### config.mk
export PLATFORM = asap7
export DESIGN_NAME = fpu_add_link_flat
export DESIGN_NICKNAME = d
export VERILOG_FILES = /design/src/rtl/fpu_pkg.sv /design/src/rtl/fpu_add_link_if.sv /design/src/rtl/fpu_zero_bypass.sv /design/src/rtl/fpu_add_link.sv /design/src/flat_wrapper.sv
export SDC_FILE = /design/constraint.sdc
export NUM_CORES = 1
export LEC_CHECK = 0
export BUFFER_PORTS_ARGS = -buffer_cell BUFx2_ASAP7_75t_R
export CAP_MARGIN = 25
export CORE_MARGIN = 1
export CORE_UTILIZATION = 54
export CORNER = BC
export CTS_CLUSTER_DIAMETER = 25
export DETAILED_ROUTE_END_ITERATION = 10
export PLACE_DENSITY = 0.86
export RECOVER_POWER = 100
export SYNTH_ARGS = -nofsm -noshare
export SYNTH_HDL_FRONTEND = slang
export SYNTH_HIERARCHICAL = 1
export SYNTH_MINIMUM_KEEP_SIZE = 0
export SYNTH_SLANG_ARGS = --single-unit
### constraint.sdc
# times in ps, capacitances in fF
create_clock -name clk -period 303 [get_ports clk]
set_input_delay 30.3 -clock clk [delete_from_list [all_inputs] [get_ports clk]]
set_output_delay 30.3 -clock clk [all_outputs]
set_load 1 [all_outputs]
### src/rtl/fpu_pkg.sv
// Shared types and binary32 field constants for the byte-serial adder front end.
package fpu_pkg;

   typedef enum logic [1:0] {
      S_RX   = 2'd0,
      S_WAIT = 2'd1,
      S_TX   = 2'd2
   } state_t;

   localparam int SIGN_BIT = 31;
   localparam int EXP_MSB  = 30;
   localparam int EXP_LSB  = 23;

   localparam logic [31:0] FP_ZERO = 32'h0;

   // A zero exponent field covers both true zero and denormals (flushed to zero).
   function automatic logic exp_is_zero(input logic [31:0] x);
      return x[EXP_MSB:EXP_LSB] == '0;
   endfunction

endpackage

### src/rtl/fpu_add_link_if.sv
// 8-bit link carrying operand bytes in and result bytes out.
interface fpu_add_link_if;
   logic [7:0] rx_data;
   logic       rx_valid;
   logic       rx_ready;
   logic [7:0] tx_data;
   logic       tx_valid;
   logic       tx_ready;

   modport master (
      output rx_data, rx_valid, tx_ready,
      input  rx_ready, tx_data, tx_valid
   );

   modport slave (
      input  rx_data, rx_valid, tx_ready,
      output rx_ready, tx_data, tx_valid
   );
endinterface

### src/rtl/fpu_zero_bypass.sv
// Replaces the adder sum when an operand is zero/denormal, since the adder
// always assumes a hidden 1.
module fpu_zero_bypass
   import fpu_pkg::*;
(
   input  logic [31:0] a,
   input  logic [31:0] b,
   input  logic [31:0] sum,
   output logic [31:0] result,
   output logic        bypass
);

   logic za;
   logic zb;

   assign za = exp_is_zero(a);
   assign zb = exp_is_zero(b);

   always_comb begin
      result = sum;
      bypass = 1'b0;
      if (za && zb) begin
         result           = FP_ZERO;
         result[SIGN_BIT] = a[SIGN_BIT] & b[SIGN_BIT];
         bypass           = 1'b1;
      end else if (za) begin
         result = b;
         bypass = 1'b1;
      end else if (zb) begin
         result = a;
         bypass = 1'b1;
      end
   end

endmodule

### src/rtl/fpu_add_link.sv
// Collects two binary32 operands byte-serially, waits on the external adder,
// and streams the (possibly bypassed) sum back MSB-first.
module fpu_add_link
   import fpu_pkg::*;
#(
   parameter int ADD_LAT = 2
)(
   input  logic                  clk,
   input  logic                  rst_n,
   fpu_add_link_if.slave         link,
   output logic [31:0]           add_a,
   output logic [31:0]           add_b,
   input  logic [31:0]           add_s,
   output logic                  busy,
   output logic                  bypass
);

   localparam logic [2:0] WAIT_LOAD = 3'(ADD_LAT - 1);

   state_t      state_reg, state_next;
   logic [2:0]  rx_cnt_reg, rx_cnt_next;
   logic [2:0]  wait_cnt_reg, wait_cnt_next;
   logic        wait_go_reg, wait_go_next;
   logic [1:0]  tx_cnt_reg, tx_cnt_next;
   logic [31:0] add_a_reg, add_a_next;
   logic [31:0] add_b_reg, add_b_next;
   logic [31:0] result_reg, result_next;
   logic [7:0]  tx_data_reg, tx_data_next;
   logic        tx_valid_reg, tx_valid_next;
   logic        busy_reg, busy_next;
   logic        bypass_reg, bypass_next;

   logic [31:0] sel_result;
   logic        sel_bypass;

   fpu_zero_bypass u_bypass (
      .a      (add_a_reg),
      .b      (add_b_reg),
      .sum    (add_s),
      .result (sel_result),
      .bypass (sel_bypass)
   );

   always_ff @(posedge clk) begin
      if (!rst_n) begin
         state_reg    <= S_RX;
         rx_cnt_reg   <= '0;
         wait_cnt_reg <= '0;
         wait_go_reg  <= 1'b0;
         tx_cnt_reg   <= '0;
         add_a_reg    <= FP_ZERO;
         add_b_reg    <= FP_ZERO;
         result_reg   <= FP_ZERO;
         tx_data_reg  <= '0;
         tx_valid_reg <= 1'b0;
         busy_reg     <= 1'b0;
         bypass_reg   <= 1'b0;
      end else begin
         state_reg    <= state_next;
         rx_cnt_reg   <= rx_cnt_next;
         wait_cnt_reg <= wait_cnt_next;
         wait_go_reg  <= wait_go_next;
         tx_cnt_reg   <= tx_cnt_next;
         add_a_reg    <= add_a_next;
         add_b_reg    <= add_b_next;
         result_reg   <= result_next;
         tx_data_reg  <= tx_data_next;
         tx_valid_reg <= tx_valid_next;
         busy_reg     <= busy_next;
         bypass_reg   <= bypass_next;
      end
   end

   always_comb begin
      state_next    = state_reg;
      rx_cnt_next   = rx_cnt_reg;
      wait_cnt_next = wait_cnt_reg;
      wait_go_next  = wait_go_reg;
      tx_cnt_next   = tx_cnt_reg;
      add_a_next    = add_a_reg;
      add_b_next    = add_b_reg;
      result_next   = result_reg;
      tx_data_next  = tx_data_reg;
      tx_valid_next = tx_valid_reg;
      busy_next     = busy_reg;
      bypass_next   = bypass_reg;

      case (state_reg)
         S_RX: begin
            if (link.rx_valid) begin
               {add_a_next, add_b_next} = {add_a_reg[23:0], add_b_reg, link.rx_data};
               rx_cnt_next = rx_cnt_reg + 3'd1;
               if (rx_cnt_reg == 3'd7) begin
                  state_next    = S_WAIT;
                  wait_cnt_next = WAIT_LOAD;
                  wait_go_next  = 1'b0;
                  busy_next     = 1'b1;
               end
            end
         end
         S_WAIT: begin
            // The first cycle is the one in which the adder sees the complete operands.
            if (!wait_go_reg) begin
               wait_go_next = 1'b1;
            end else if (wait_cnt_reg != 3'd0) begin
               wait_cnt_next = wait_cnt_reg - 3'd1;
            end else begin
               result_next   = sel_result;
               bypass_next   = sel_bypass;
               tx_data_next  = sel_result[31:24];
               tx_valid_next = 1'b1;
               tx_cnt_next   = 2'd0;
               state_next    = S_TX;
            end
         end
         S_TX: begin
            if (tx_valid_reg && link.tx_ready) begin
               if (tx_cnt_reg == 2'd3) begin
                  tx_valid_next = 1'b0;
                  busy_next     = 1'b0;
                  rx_cnt_next   = 3'd0;
                  state_next    = S_RX;
               end else begin
                  // Shift the result so the next byte is always in [23:16].
                  result_next  = {result_reg[23:0], 8'h00};
                  tx_data_next = result_reg[23:16];
                  tx_cnt_next  = tx_cnt_reg + 2'd1;
               end
            end
         end
         default: state_next = S_RX;
      endcase
   end

   assign link.rx_ready = (state_reg == S_RX);
   assign link.tx_data  = tx_data_reg;
   assign link.tx_valid = tx_valid_reg;
   assign add_a         = add_a_reg;
   assign add_b         = add_b_reg;
   assign busy          = busy_reg;
   assign bypass        = bypass_reg;

endmodule

### src/flat_wrapper.sv
// flat-port wrapper written by rule: the top's interface ports become plain ports
module fpu_add_link_flat import fpu_pkg::*;
#(
   parameter int ADD_LAT = 2
)
  (clk, rst_n, add_a, add_b, add_s, busy, bypass, link_rx_data, link_rx_valid, link_tx_ready, link_rx_ready, link_tx_data, link_tx_valid);
  fpu_add_link_if link_i ();
  input  logic clk;
  input  logic rst_n;
  output logic [31:0] add_a;
  output logic [31:0] add_b;
  input  logic [31:0] add_s;
  output logic busy;
  output logic bypass;
  input wire logic [$bits(link_i.rx_data)-1:0] link_rx_data;
  input wire logic [$bits(link_i.rx_valid)-1:0] link_rx_valid;
  input wire logic [$bits(link_i.tx_ready)-1:0] link_tx_ready;
  output wire logic [$bits(link_i.rx_ready)-1:0] link_rx_ready;
  output wire logic [$bits(link_i.tx_data)-1:0] link_tx_data;
  output wire logic [$bits(link_i.tx_valid)-1:0] link_tx_valid;
  assign link_i.rx_data = link_rx_data;
  assign link_i.rx_valid = link_rx_valid;
  assign link_i.tx_ready = link_tx_ready;
  assign link_rx_ready = link_i.rx_ready;
  assign link_tx_data = link_i.tx_data;
  assign link_tx_valid = link_i.tx_valid;
  fpu_add_link #(.ADD_LAT(ADD_LAT)) u_core (.clk(clk), .rst_n(rst_n), .link(link_i), .add_a(add_a), .add_b(add_b), .add_s(add_s), .busy(busy), .bypass(bypass));
endmodule
Yosys cells after proc, flatten, opt, wreduce, memory -nomap -nowiden
Index checks and enable logic that the tools add are counted.
Storage, ports and cells
  register bits: 110
  input bits: 44
Cells by class
  add/sub/neg operators: 3
  equal/unequal tests: 12
  multiplexer cells: 48
  bitwise operators: 2
  reductions and logical operators: 18
Operator list (number)
  $mux W24: 4
  $mux W32: 3
  $pmux W24 S2: 1
  $mux W8: 4
  $mux W3: 7
  $mux W2: 10
  $reduce_and A5 Y1: 4
  $logic_not A8 Y1: 2
  $pmux W8 S2: 1
  $pmux W3 S2: 2
  $mux W1: 11
  $ne A2 B1 Y1 const B: 5
  $ne A2 B2 Y1 const B: 3
  $pmux W1 S2: 3
  $pmux W2 S3: 1
  $reduce_and A3 Y1: 2
  $reduce_and A6 Y1: 1
  $reduce_bool A2 Y1: 3
  $eq A2 B2 Y1 const B: 2
  $pmux W2 S2: 1
  $reduce_and A4 Y1: 1
  $add A3 B1 Y3 const B: 1
  $eq A3 B3 Y1 const B: 1
  $reduce_bool A3 Y1: 1
  other kinds (8): 9

Depth between registers and ports, before layout
Gate-level depths: netlist (run 1).
  depth in word-level cells: 7
  gate-level depth with buffers: 9
  mapped depth without buffers: 8

Cells and area by module
The synthesis (run 1) kept the hierarchy.
By module, submodules not included
  fpu_add_link: times used 1, cells each 562, area each 70.786 um^2, seq. area each 32.076 um^2
  fpu_zero_bypass: times used 1, cells each 126, area each 13.530 um^2, seq. area each 0.000 um^2

Worst setup path after synthesis (run 1)
No wires, ideal clock.
  path kind: register to register
  from: register u_core.add_b_reg[24] (netlist: u_core/add_b[24])
  to: register u_core.result_reg[17]
  library setup time: 10.1 ps
  arrival time: 202.0 ps
  required time: 292.9 ps
  setup slack: 90.9 ps
  cell stages (with the launch flop): 9
  path buffers: 1
  cells stage by stage: DFFHQNx1 > INVx1 > OR4x2 > NOR2x2 > NOR2x2 > BUFx6f > AO22x2 > AO21x1 > OA211x2
Between the ends
  word-level cells in the longest chain between the ends: 7
RTL lines
  start: declaration: RTL line fpu_add_link.sv:26  | logic [31:0] add_b_reg, add_b_next;
  start signal: assignment: RTL line fpu_add_link.sv:65  | add_b_reg <= add_b_next;
  $logic_not A8 Y1 (*): RTL line fpu_pkg.sv:18  | return x[EXP_MSB:EXP_LSB] == '0;
  $mux W32: RTL line fpu_zero_bypass.sv:29  | end else if (zb) begin
  $mux W32: RTL line fpu_zero_bypass.sv:26  | end else if (za) begin
  $mux W32 (*): RTL line fpu_zero_bypass.sv:22  | if (za && zb) begin
  via u_core.sel_result[17]: RTL line fpu_add_link.sv:33  | logic [31:0] sel_result;
  $mux W24 (*): RTL line fpu_add_link.sv:105  | end else if (wait_cnt_reg != 3'd0) begin
  $mux W24 (*): RTL line fpu_add_link.sv:103  | if (!wait_go_reg) begin
  $pmux W24 S2 (*): RTL line fpu_add_link.sv:88  | case (state_reg)
  end signal: assignment: RTL line fpu_add_link.sv:66  | result_reg <= result_next;
  end: declaration: RTL line fpu_add_link.sv:27  | logic [31:0] result_reg, result_next;
Mark *: on every way through the listed nets, which the timed path passes. The rest lies on a longest branch. The select of a mux whose other input is x is not followed.
A chain may end at the register's enable or synchronous reset.

Worst setup path in the final report (run 1)
  from: register u_core.state_reg[1]
  to: register u_core.add_b_reg[0] (netlist: u_core/add_b[0])
Between the ends
  word-level cells in the longest chain between the ends: 2
RTL lines
  start: declaration: RTL line fpu_add_link.sv:20  | state_t state_reg, state_next;
  start signal: assignment: RTL line fpu_add_link.sv:59  | state_reg <= state_next;
  $logic_not A2 Y1: RTL line fpu_add_link.sv:88
  $reduce_and A2 Y1 (no line)
Every way passes these cells.

==> results.cfg, run 1 <==
[logic_synthesis]
synth_cells = 688
synth.cell_area_um2 = 84.3
yosysWarnings = 34
synth_nets = 732
yosysUniqueCellTypes = 32
ys_seq_area_share_pct = 38.0
ys_ff_latch = 110
syn_avg_cell_area_um2 = 0.123

[clock_network]
clkLatencyLatePin_ps = 52
cts_tree = built
clk_path_buf_depth = 2
path_clk_slew_ps = 24
cts_root_buffer = BUFx4
cts_made_buffers = 9
htree_levels = 3
cts.sinks = 110

[die]
start_util_pct = 55.9
dieArea_um2 = 210
core_um2 = 151
core.rowCount = 45
die-width_um = 14.5
die_h_um = 14.5
pin_count = 120

[worst_setup_path]
crit_path_start_kind = register
worstPathMaxFanout = 37
worstSetupEndpointType = register
cp.arrival_ps = 316
required_ps = 347
worst-setup-path-type = reg -> reg
reg2reg_slack_ps = 31

[hold_path]
hold_class = in -> reg

[drt]
drtIter0Drc = 213
routed_via_density = 7.57
m2Wirelength_um = 680
wl_per_cell_um = 2.18
first_pass_iters = 4
wl_m3_um = 923
routed_wl_um = 1910
via_count = 6620
drcViolationCount = 0
wl_m4_um = 245
drt.antenna.violating_nets = 0

[finish]
fin_util_pct = 62.0
mostFrequentLayoutCells = 135 x BUFx2, 111 x INVx1, 110 x DFFHQNx1
drive_above_1_share_pct = 44.6
area_delta_synth_final_pct = 11.0
n_fill_cell = 755
multi_input_area_um2 = 41.7
nNetsFinal = 824
final_common_cell = BUFx2
finalNonFillerCells = 875
n_antenna_cell = 0
seq_area_um2 = 32.1

[global_routing]
overflow = 0
grt_usage_pct = 10.9
grt_pass1_vias = 5918
grt_first_pass_wirelength_um = 2960
grt_max_degree = 101

[timing]
fin_crit_ps = 272
skew_ps = 4.30
rsz0062_at_grt = no
hold_viol = 0
tns_ps = 0
setup_viol = 0
fmax_ghz = 3.68
period_share_pct = 89.7
report.final.slew_viol_count = 0
tightest_slew_ps = 155
whs_ps = 7.67
max_slew_margin_pct = 51.6

[pwr]
p_leak_uw = 0.0602
powerDensity_nw_per_um2 = 12600
peakVddDrop_v = 0.00365

[placement]
placedCellCount = 851
gp_congestion = 0.579
hpwlAfterDp_um = 1380
io_buffers = 119

[outcome]
status = finished, final reports clean

[job]
maxCapViolCount = 0
[kinds of logic after synthesis]
logic type	after synthesis	synth area share, %
AO/OA/AOI/OAI	243	31.6
buffers and inverters	170	12.3
flip-flops	110	38.0
AND/OR/NAND/NOR	165	18.0
[timing repair]
action                    CTS  global route
hold endpoints to repair    8             0
setup buffers               0             0
hold buffers                8             0
gates resized for setup     0             0
[cell usage after synthesis, drive strengths merged]
master	n	area, um2
AND2	19	1.72
AND3	29	2.65
AND4	3	0.306
AND5	1	0.292
AO21	69	6.04
AO22	23	3.34
AO32	8	0.933
AOI21	1	0.117
AOI211	2	0.350
AOI221	1	0.204
BUF	58	5.50
DFFHQN	110	32.1
INV	112	4.91
NAND2	58	5.07
NOR2	9	0.962
OA21	40	4.08
OA211	93	10.8
OA33	1	0.146
OAI21	5	0.583
OR2	13	1.17
OR3	26	2.27
OR4	7	0.744
[routing by layer]
metal	vias to the layer above	share of wire, %	track usage [%]
M1	2541	-	-
M2	3481	36	25.4
M3	528	48	21.4
M4	70	13	3.07
M5	0	3.1	3.38
M6	0	0	0
M7	-	0	0
[report_power, final]
group	total, uW	internal (uW)	switching [uW]
Combinational	278	145	133
Clock	317	119	197
Sequential	581	566	14.9
[cell type report]
class                      count  area share (%)
multi-input combinational    408            44.6
sequential                   110            34.3
timing repair buffer         139            11.0
inverter                     112            5.25
tap                           90            2.80
clock buffer                  12            1.43
clock inverter                 4           0.717
[worst max-delay path, cell delays in order, from the launching register on]
cell	delay (ps)
DFFHQNx1	44
BUFx2	27
AND3x1	60
BUFx2	63
OR2x2	29
OA211x2	19
[stage by stage]
step | instance area (um2) | setup slack (ps) | power, uW
floorplan | 84.3 | 90.9 | 834
global placement | 91.4 | 47.3 | 872
detailed placement | 91.4 | 45.5 | 875
CTS | 94.0 | 49.9 | 1170
global route | 93.6 | 24.2 | 1200
finish | 93.6 | 31.1 | 1180
[worst paths after layout]
path         cells past startpoint                     end                 start
min reg2reg                      1    u_core/tx_cnt_reg[1]  u_core/tx_cnt_reg[1]
min                              2  u_core/wait_cnt_reg[1]                 rst_n
max                              5         u_core/add_b[0]   u_core/state_reg[1]
max reg2reg                      5         u_core/add_b[0]   u_core/state_reg[1]
Power figures use the tool's default switching activity.
==> inputs of run 2 (changes only) <==
--- a/config.mk
+++ b/config.mk
@@ -7,7 +7,7 @@
 export LEC_CHECK = 0
 export BUFFER_PORTS_ARGS = -buffer_cell BUFx2_ASAP7_75t_R
 export CAP_MARGIN = 25
-export CORE_MARGIN = 1
+export CORE_MARGIN = 1.2
 export CORE_UTILIZATION = 54
 export CORNER = BC
 export CTS_CLUSTER_DIAMETER = 25
==> results.cfg, run 2 (same netlist as run 1, synthesis figures left out) <==
[clock_network]
path_clk_slew_ps = 23
cts.sinks = 110
cts_made_buffers = 9
cts_root_buffer = BUFx4
clkLatencyLatePin_ps = 51
post_cts_resized = 0
htree_levels = 3
cts_tree = built
clk_path_buf_depth = 2
postCtsSetupBuffers = 0

[timing]
fin_ws_ps = 22.3
fin_crit_ps = 281
period_share_pct = 92.6
max_slew_margin_pct = 61.9
tightest_slew_ps = 122
report.final.slew_viol_count = 0
tns_ps = 0
skew_ps = 3.81
fmax_ghz = 3.56
rsz0062_at_grt = no
setup_viol = 0
hold_viol = 0

[worst_setup_path]
worstPathMaxFanout = 34
worst_r2r_startpoint = u_core/state_reg[0]
worst-setup-path-type = reg -> reg
crit_path_start_kind = register
reg2reg_slack_ps = 22
cp.arrival_ps = 323
required_ps = 345
crit_path_end = u_core/add_b[31]
crit_start = u_core/state_reg[0]
worstSetupEndpointType = register
r2r_end = u_core/add_b[31]
r2r_cells = 4

[drt]
routed_wl_um = 1940
wl_m4_um = 223
m2Wirelength_um = 697
drt.antenna.violating_nets = 0
drtIter0Drc = 284
drcViolationCount = 0
wl_m3_um = 962
wl_per_cell_um = 2.22
first_pass_iters = 4
routed_via_density = 7.56
via_count = 6619

[finish]
drive_above_1_share_pct = 44.5
finalNonFillerCells = 875
area_delta_synth_final_pct = 10.9
final_common_cell = BUFx2
n_fill_cell = 750
n_antenna_cell = 0
nNetsFinal = 824
mostFrequentLayoutCells = 133 x BUFx2, 111 x INVx1, 110 x DFFHQNx1

[global_routing]
overflow = 0
grt_pass1_vias = 5930
grt_usage_pct = 10.3
grt_max_degree = 48
grt_first_pass_wirelength_um = 2980

[die]
core.rowCount = 45
die-width_um = 14.9
pin_count = 120
dieArea_um2 = 222
die_h_um = 14.9
start_util_pct = 55.9
core_um2 = 151

[hold_path]
hold_class = in -> reg

[outcome]
status = finished, final reports clean

[placement]
placedCellCount = 851
gp_congestion = 0.595
io_buffers = 119
hpwlAfterDp_um = 1420
dp_slack_ps = 44.4

[pwr]
peakVddDrop_v = 0.00338
p_leak_uw = 0.0604
powerDensity_nw_per_um2 = 12500

[job]
maxCapViolCount = 0
run 2: cell types whose count changed in the layout (fill, tap and decap cells not counted), moves of 2 or more:
cell | before | now
BUFx2 | 135 | 133
AO22x2 | 22 | 20
AO22x1 | 1 | 3
BUFx4f | 1 | 3
INVx5 | 2 | 0
BUFx3 | 4 | 6
run 2: power breakdown:
group          leakage [uW]  total (uW)  internal, uW  switching, uW
clock               0.00136         312           129            183
combinational        0.0411         278           144            133
sequential           0.0179         581           566           14.7
total                0.0604        1170           840            330
run 2: final cells by class:
class	count	area (um2)	share of cell area, %
Multi-Input combinational cell	408	41.7	44.7
Sequential cell	110	32.1	34.3
Timing Repair Buffer	139	10.4	11.1
Inverter	112	4.91	5.26
Tap cell	90	2.62	2.81
Clock buffer	15	1.65	1.76
Clock inverter	1	0.117	0.125
run 2: per-layer routing:
layer  track usage (%)  part of all wire (%)
M7                   0                     0
M5                2.82                   3.0
M2                22.8                    36
M6                   0                     0
M3                20.7                    50
M4                3.60                    11
run 2: worst max-delay path: stages, from the launching register on:
cell and delay [ps]:
DFFHQNx1 79, AND3x1 64, BUFx2 65, OR2x2 28, OA211x2 19
run 2: per-stage QoR:
step / util, % / hold slack [ps] / cell area [um2] / power [uW]
global route: 62.0 / 6.27 / 93.5 / 1190
floorplan: - / 38.6 / 84.3 / 834
finish: 62.0 / 9.22 / 93.5 / 1170
global placement: 60.6 / 40.2 / 91.4 / 873
detailed placement: 60.6 / 41.5 / 91.4 / 876
CTS: 62.1 / 8.79 / 93.8 / 1170
run 2: how the worst min path moves through the flow:
stage / end / depth (start not counted) / slack, ps / startpoint
after global placement: u_core/tx_cnt_reg[1] / 1 / 40 / u_core/tx_cnt_reg[1]
after CTS: u_core/add_b[4] / 3 / 9 / link_rx_data[4]
after floorplan: u_core/tx_cnt_reg[1] / 1 / 39 / u_core/tx_cnt_reg[1]
final: u_core/add_b[4] / 3 / 9 / link_rx_data[4]
after detailed placement: u_core/tx_cnt_reg[1] / 1 / 41 / u_core/tx_cnt_reg[1]
after global routing: u_core/add_b[4] / 3 / 6 / link_rx_data[4]
run 2: timing repair:
action | in CTS | in global routing
hold buffers | 8 | 0
endpoints found under the setup margin | 0 | 0
endpoints found under the hold margin | 8 | 0
==> inputs of run 3 (changes only) <==
--- a/config.mk
+++ b/config.mk
@@ -14,6 +14,7 @@
 export DETAILED_ROUTE_END_ITERATION = 10
 export PLACE_DENSITY = 0.86
 export RECOVER_POWER = 100
+export SETUP_SLACK_MARGIN = 50.0
 export SYNTH_ARGS = -nofsm -noshare
 export SYNTH_HDL_FRONTEND = slang
 export SYNTH_HIERARCHICAL = 1
==> results.cfg, run 3 (same netlist as run 1, synthesis figures left out) <==
[finish]
mostFrequentLayoutCells = 132 x BUFx2, 111 x INVx1, 110 x DFFHQNx1
fin_util_pct = 62.2
n_antenna_cell = 0
nNetsFinal = 826
stdcell_area_um2 = 93.8
drive_above_1_share_pct = 44.7
final_common_cell = BUFx2
area_delta_synth_final_pct = 11.3

[worst_setup_path]
worst-setup-path-type = reg -> reg
slowest_delay_ps = 79
critical_path.cell_chain = AND3x1 -> BUFx2 -> OR2x2 -> OA211x2
worstPathMaxFanout = 28
critPathSlowestCell = DFFHQNx1
crit_path_start_kind = register
required_ps = 346
worstSetupEndpointType = register
cp.arrival_ps = 313

[clock_network]
clk_path_buf_depth = 2
path_clk_slew_ps = 23
cts_root_buffer = BUFx4
postCtsSetupBuffers = 0
cts.sinks = 110
cts_tree = built
htree_levels = 3
clkLatencyLatePin_ps = 51
cts_made_buffers = 9

[timing]
tightest_slew_ps = 117
period_share_pct = 89.1
fmax_ghz = 3.70
report.final.slew_viol_count = 0
whs_ps = 9.27
tns_ps = 0
skew_ps = 3.94
setup_viol = 0
hold_viol = 0
fin_crit_ps = 270
max_slew_margin_pct = 63.5
rsz0062_at_grt = no

[die]
die-width_um = 14.9
start_util_pct = 55.9
die_h_um = 14.9
core_um2 = 151
pin_count = 120
core.rowCount = 45
dieArea_um2 = 222

[pwr]
p_leak_uw = 0.0607
powerDensity_nw_per_um2 = 12500
peakVddDrop_v = 0.00341

[drt]
drtIter0Drc = 203
via_count = 6653
routed_via_density = 7.59
first_pass_iters = 4
wl_per_cell_um = 2.25
drcViolationCount = 0
routed_wl_um = 1970
drt.antenna.violating_nets = 0

[global_routing]
grt_first_pass_wirelength_um = 3010
grt_usage_pct = 10.4
grt_pass1_vias = 5951
overflow = 0
grt_max_degree = 48

[job]
maxCapViolCount = 0

[placement]
io_buffers = 119
gp_congestion = 0.595
place_area_um2 = 91.4
hpwlAfterDp_um = 1420

[outcome]
status = finished, final reports clean

[hold_path]
hold_class = in -> reg
## run 3: changes by cell type in the layout (fill, tap and decap cells not counted)
cell    before  now
NOR2x2       3    4
AO22x1       3    1
BUFx2      133  132
NOR2x1       6    7
BUFx6f       2    3
AO22x2      20   22
## run 3: metrics by stage
stage | setup WS [ps] | cells | power [uW]
floorplan | 90.9 | 688 | 834
global placement | 46.5 | 851 | 873
detailed placement | 44.4 | 851 | 876
CTS | 56.6 | 876 | 1170
global route | 31.7 | 877 | 1200
finish | 32.9 | 877 | 1170
## run 3: area by class of cell
type	count	area, um2
Fill cell	744	57.1
Multi-Input combinational cell	410	42.0
Sequential cell	110	32.1
Timing Repair Buffer	139	10.4
Inverter	112	4.91
Tap cell	90	2.62
Clock buffer	15	1.65
Clock inverter	1	0.117
## run 3: per-layer routing
metal / routed length (um) / share of wire [%] / GRT usage [%]
M2: 701 / 36 / 23.1
M3: 968 / 49 / 20.9
M4: 239 / 12 / 3.60
M5: 60 / 3.0 / 2.82
M6: 0 / 0 / 0
M7: 0 / 0 / 0
## run 3: final timing paths
kind                   startpoint  slack (ps)                   end  depth (start not counted)
max           u_core/state_reg[0]          33       u_core/add_b[0]                          4
min               link_rx_data[4]           9       u_core/add_b[4]                          3
max reg2reg   u_core/state_reg[0]          33       u_core/add_b[0]                          4
min reg2reg  u_core/tx_cnt_reg[1]          42  u_core/tx_cnt_reg[1]                          1
## run 3: worst max-delay path: cells and delay by family (launching register included)
family	cells	cell delay [ps]
AOI/OAI and AO/OA	1	19
DFF	1	79
and+or+nand+nor	2	92
buffers and inverters	1	60
## run 3: report_power, final
part / internal, uW / switching [uW] / leakage [uW]
Sequential: 566 / 14.8 / 0.0179
Combinational: 146 / 137 / 0.0414
Clock: 129 / 182 / 0.00136
## run 3: repair_timing
| action | CTS | global route |
|---|---|---|
| setup endpoints to repair | 10 | 20 |
| hold buffers | 8 | 0 |
| gates resized for setup | 2 | 0 |
| cloned | 1 | 1 |
| pin swaps | 1 | 1 |
| hold endpoints to repair | 8 | 0 |
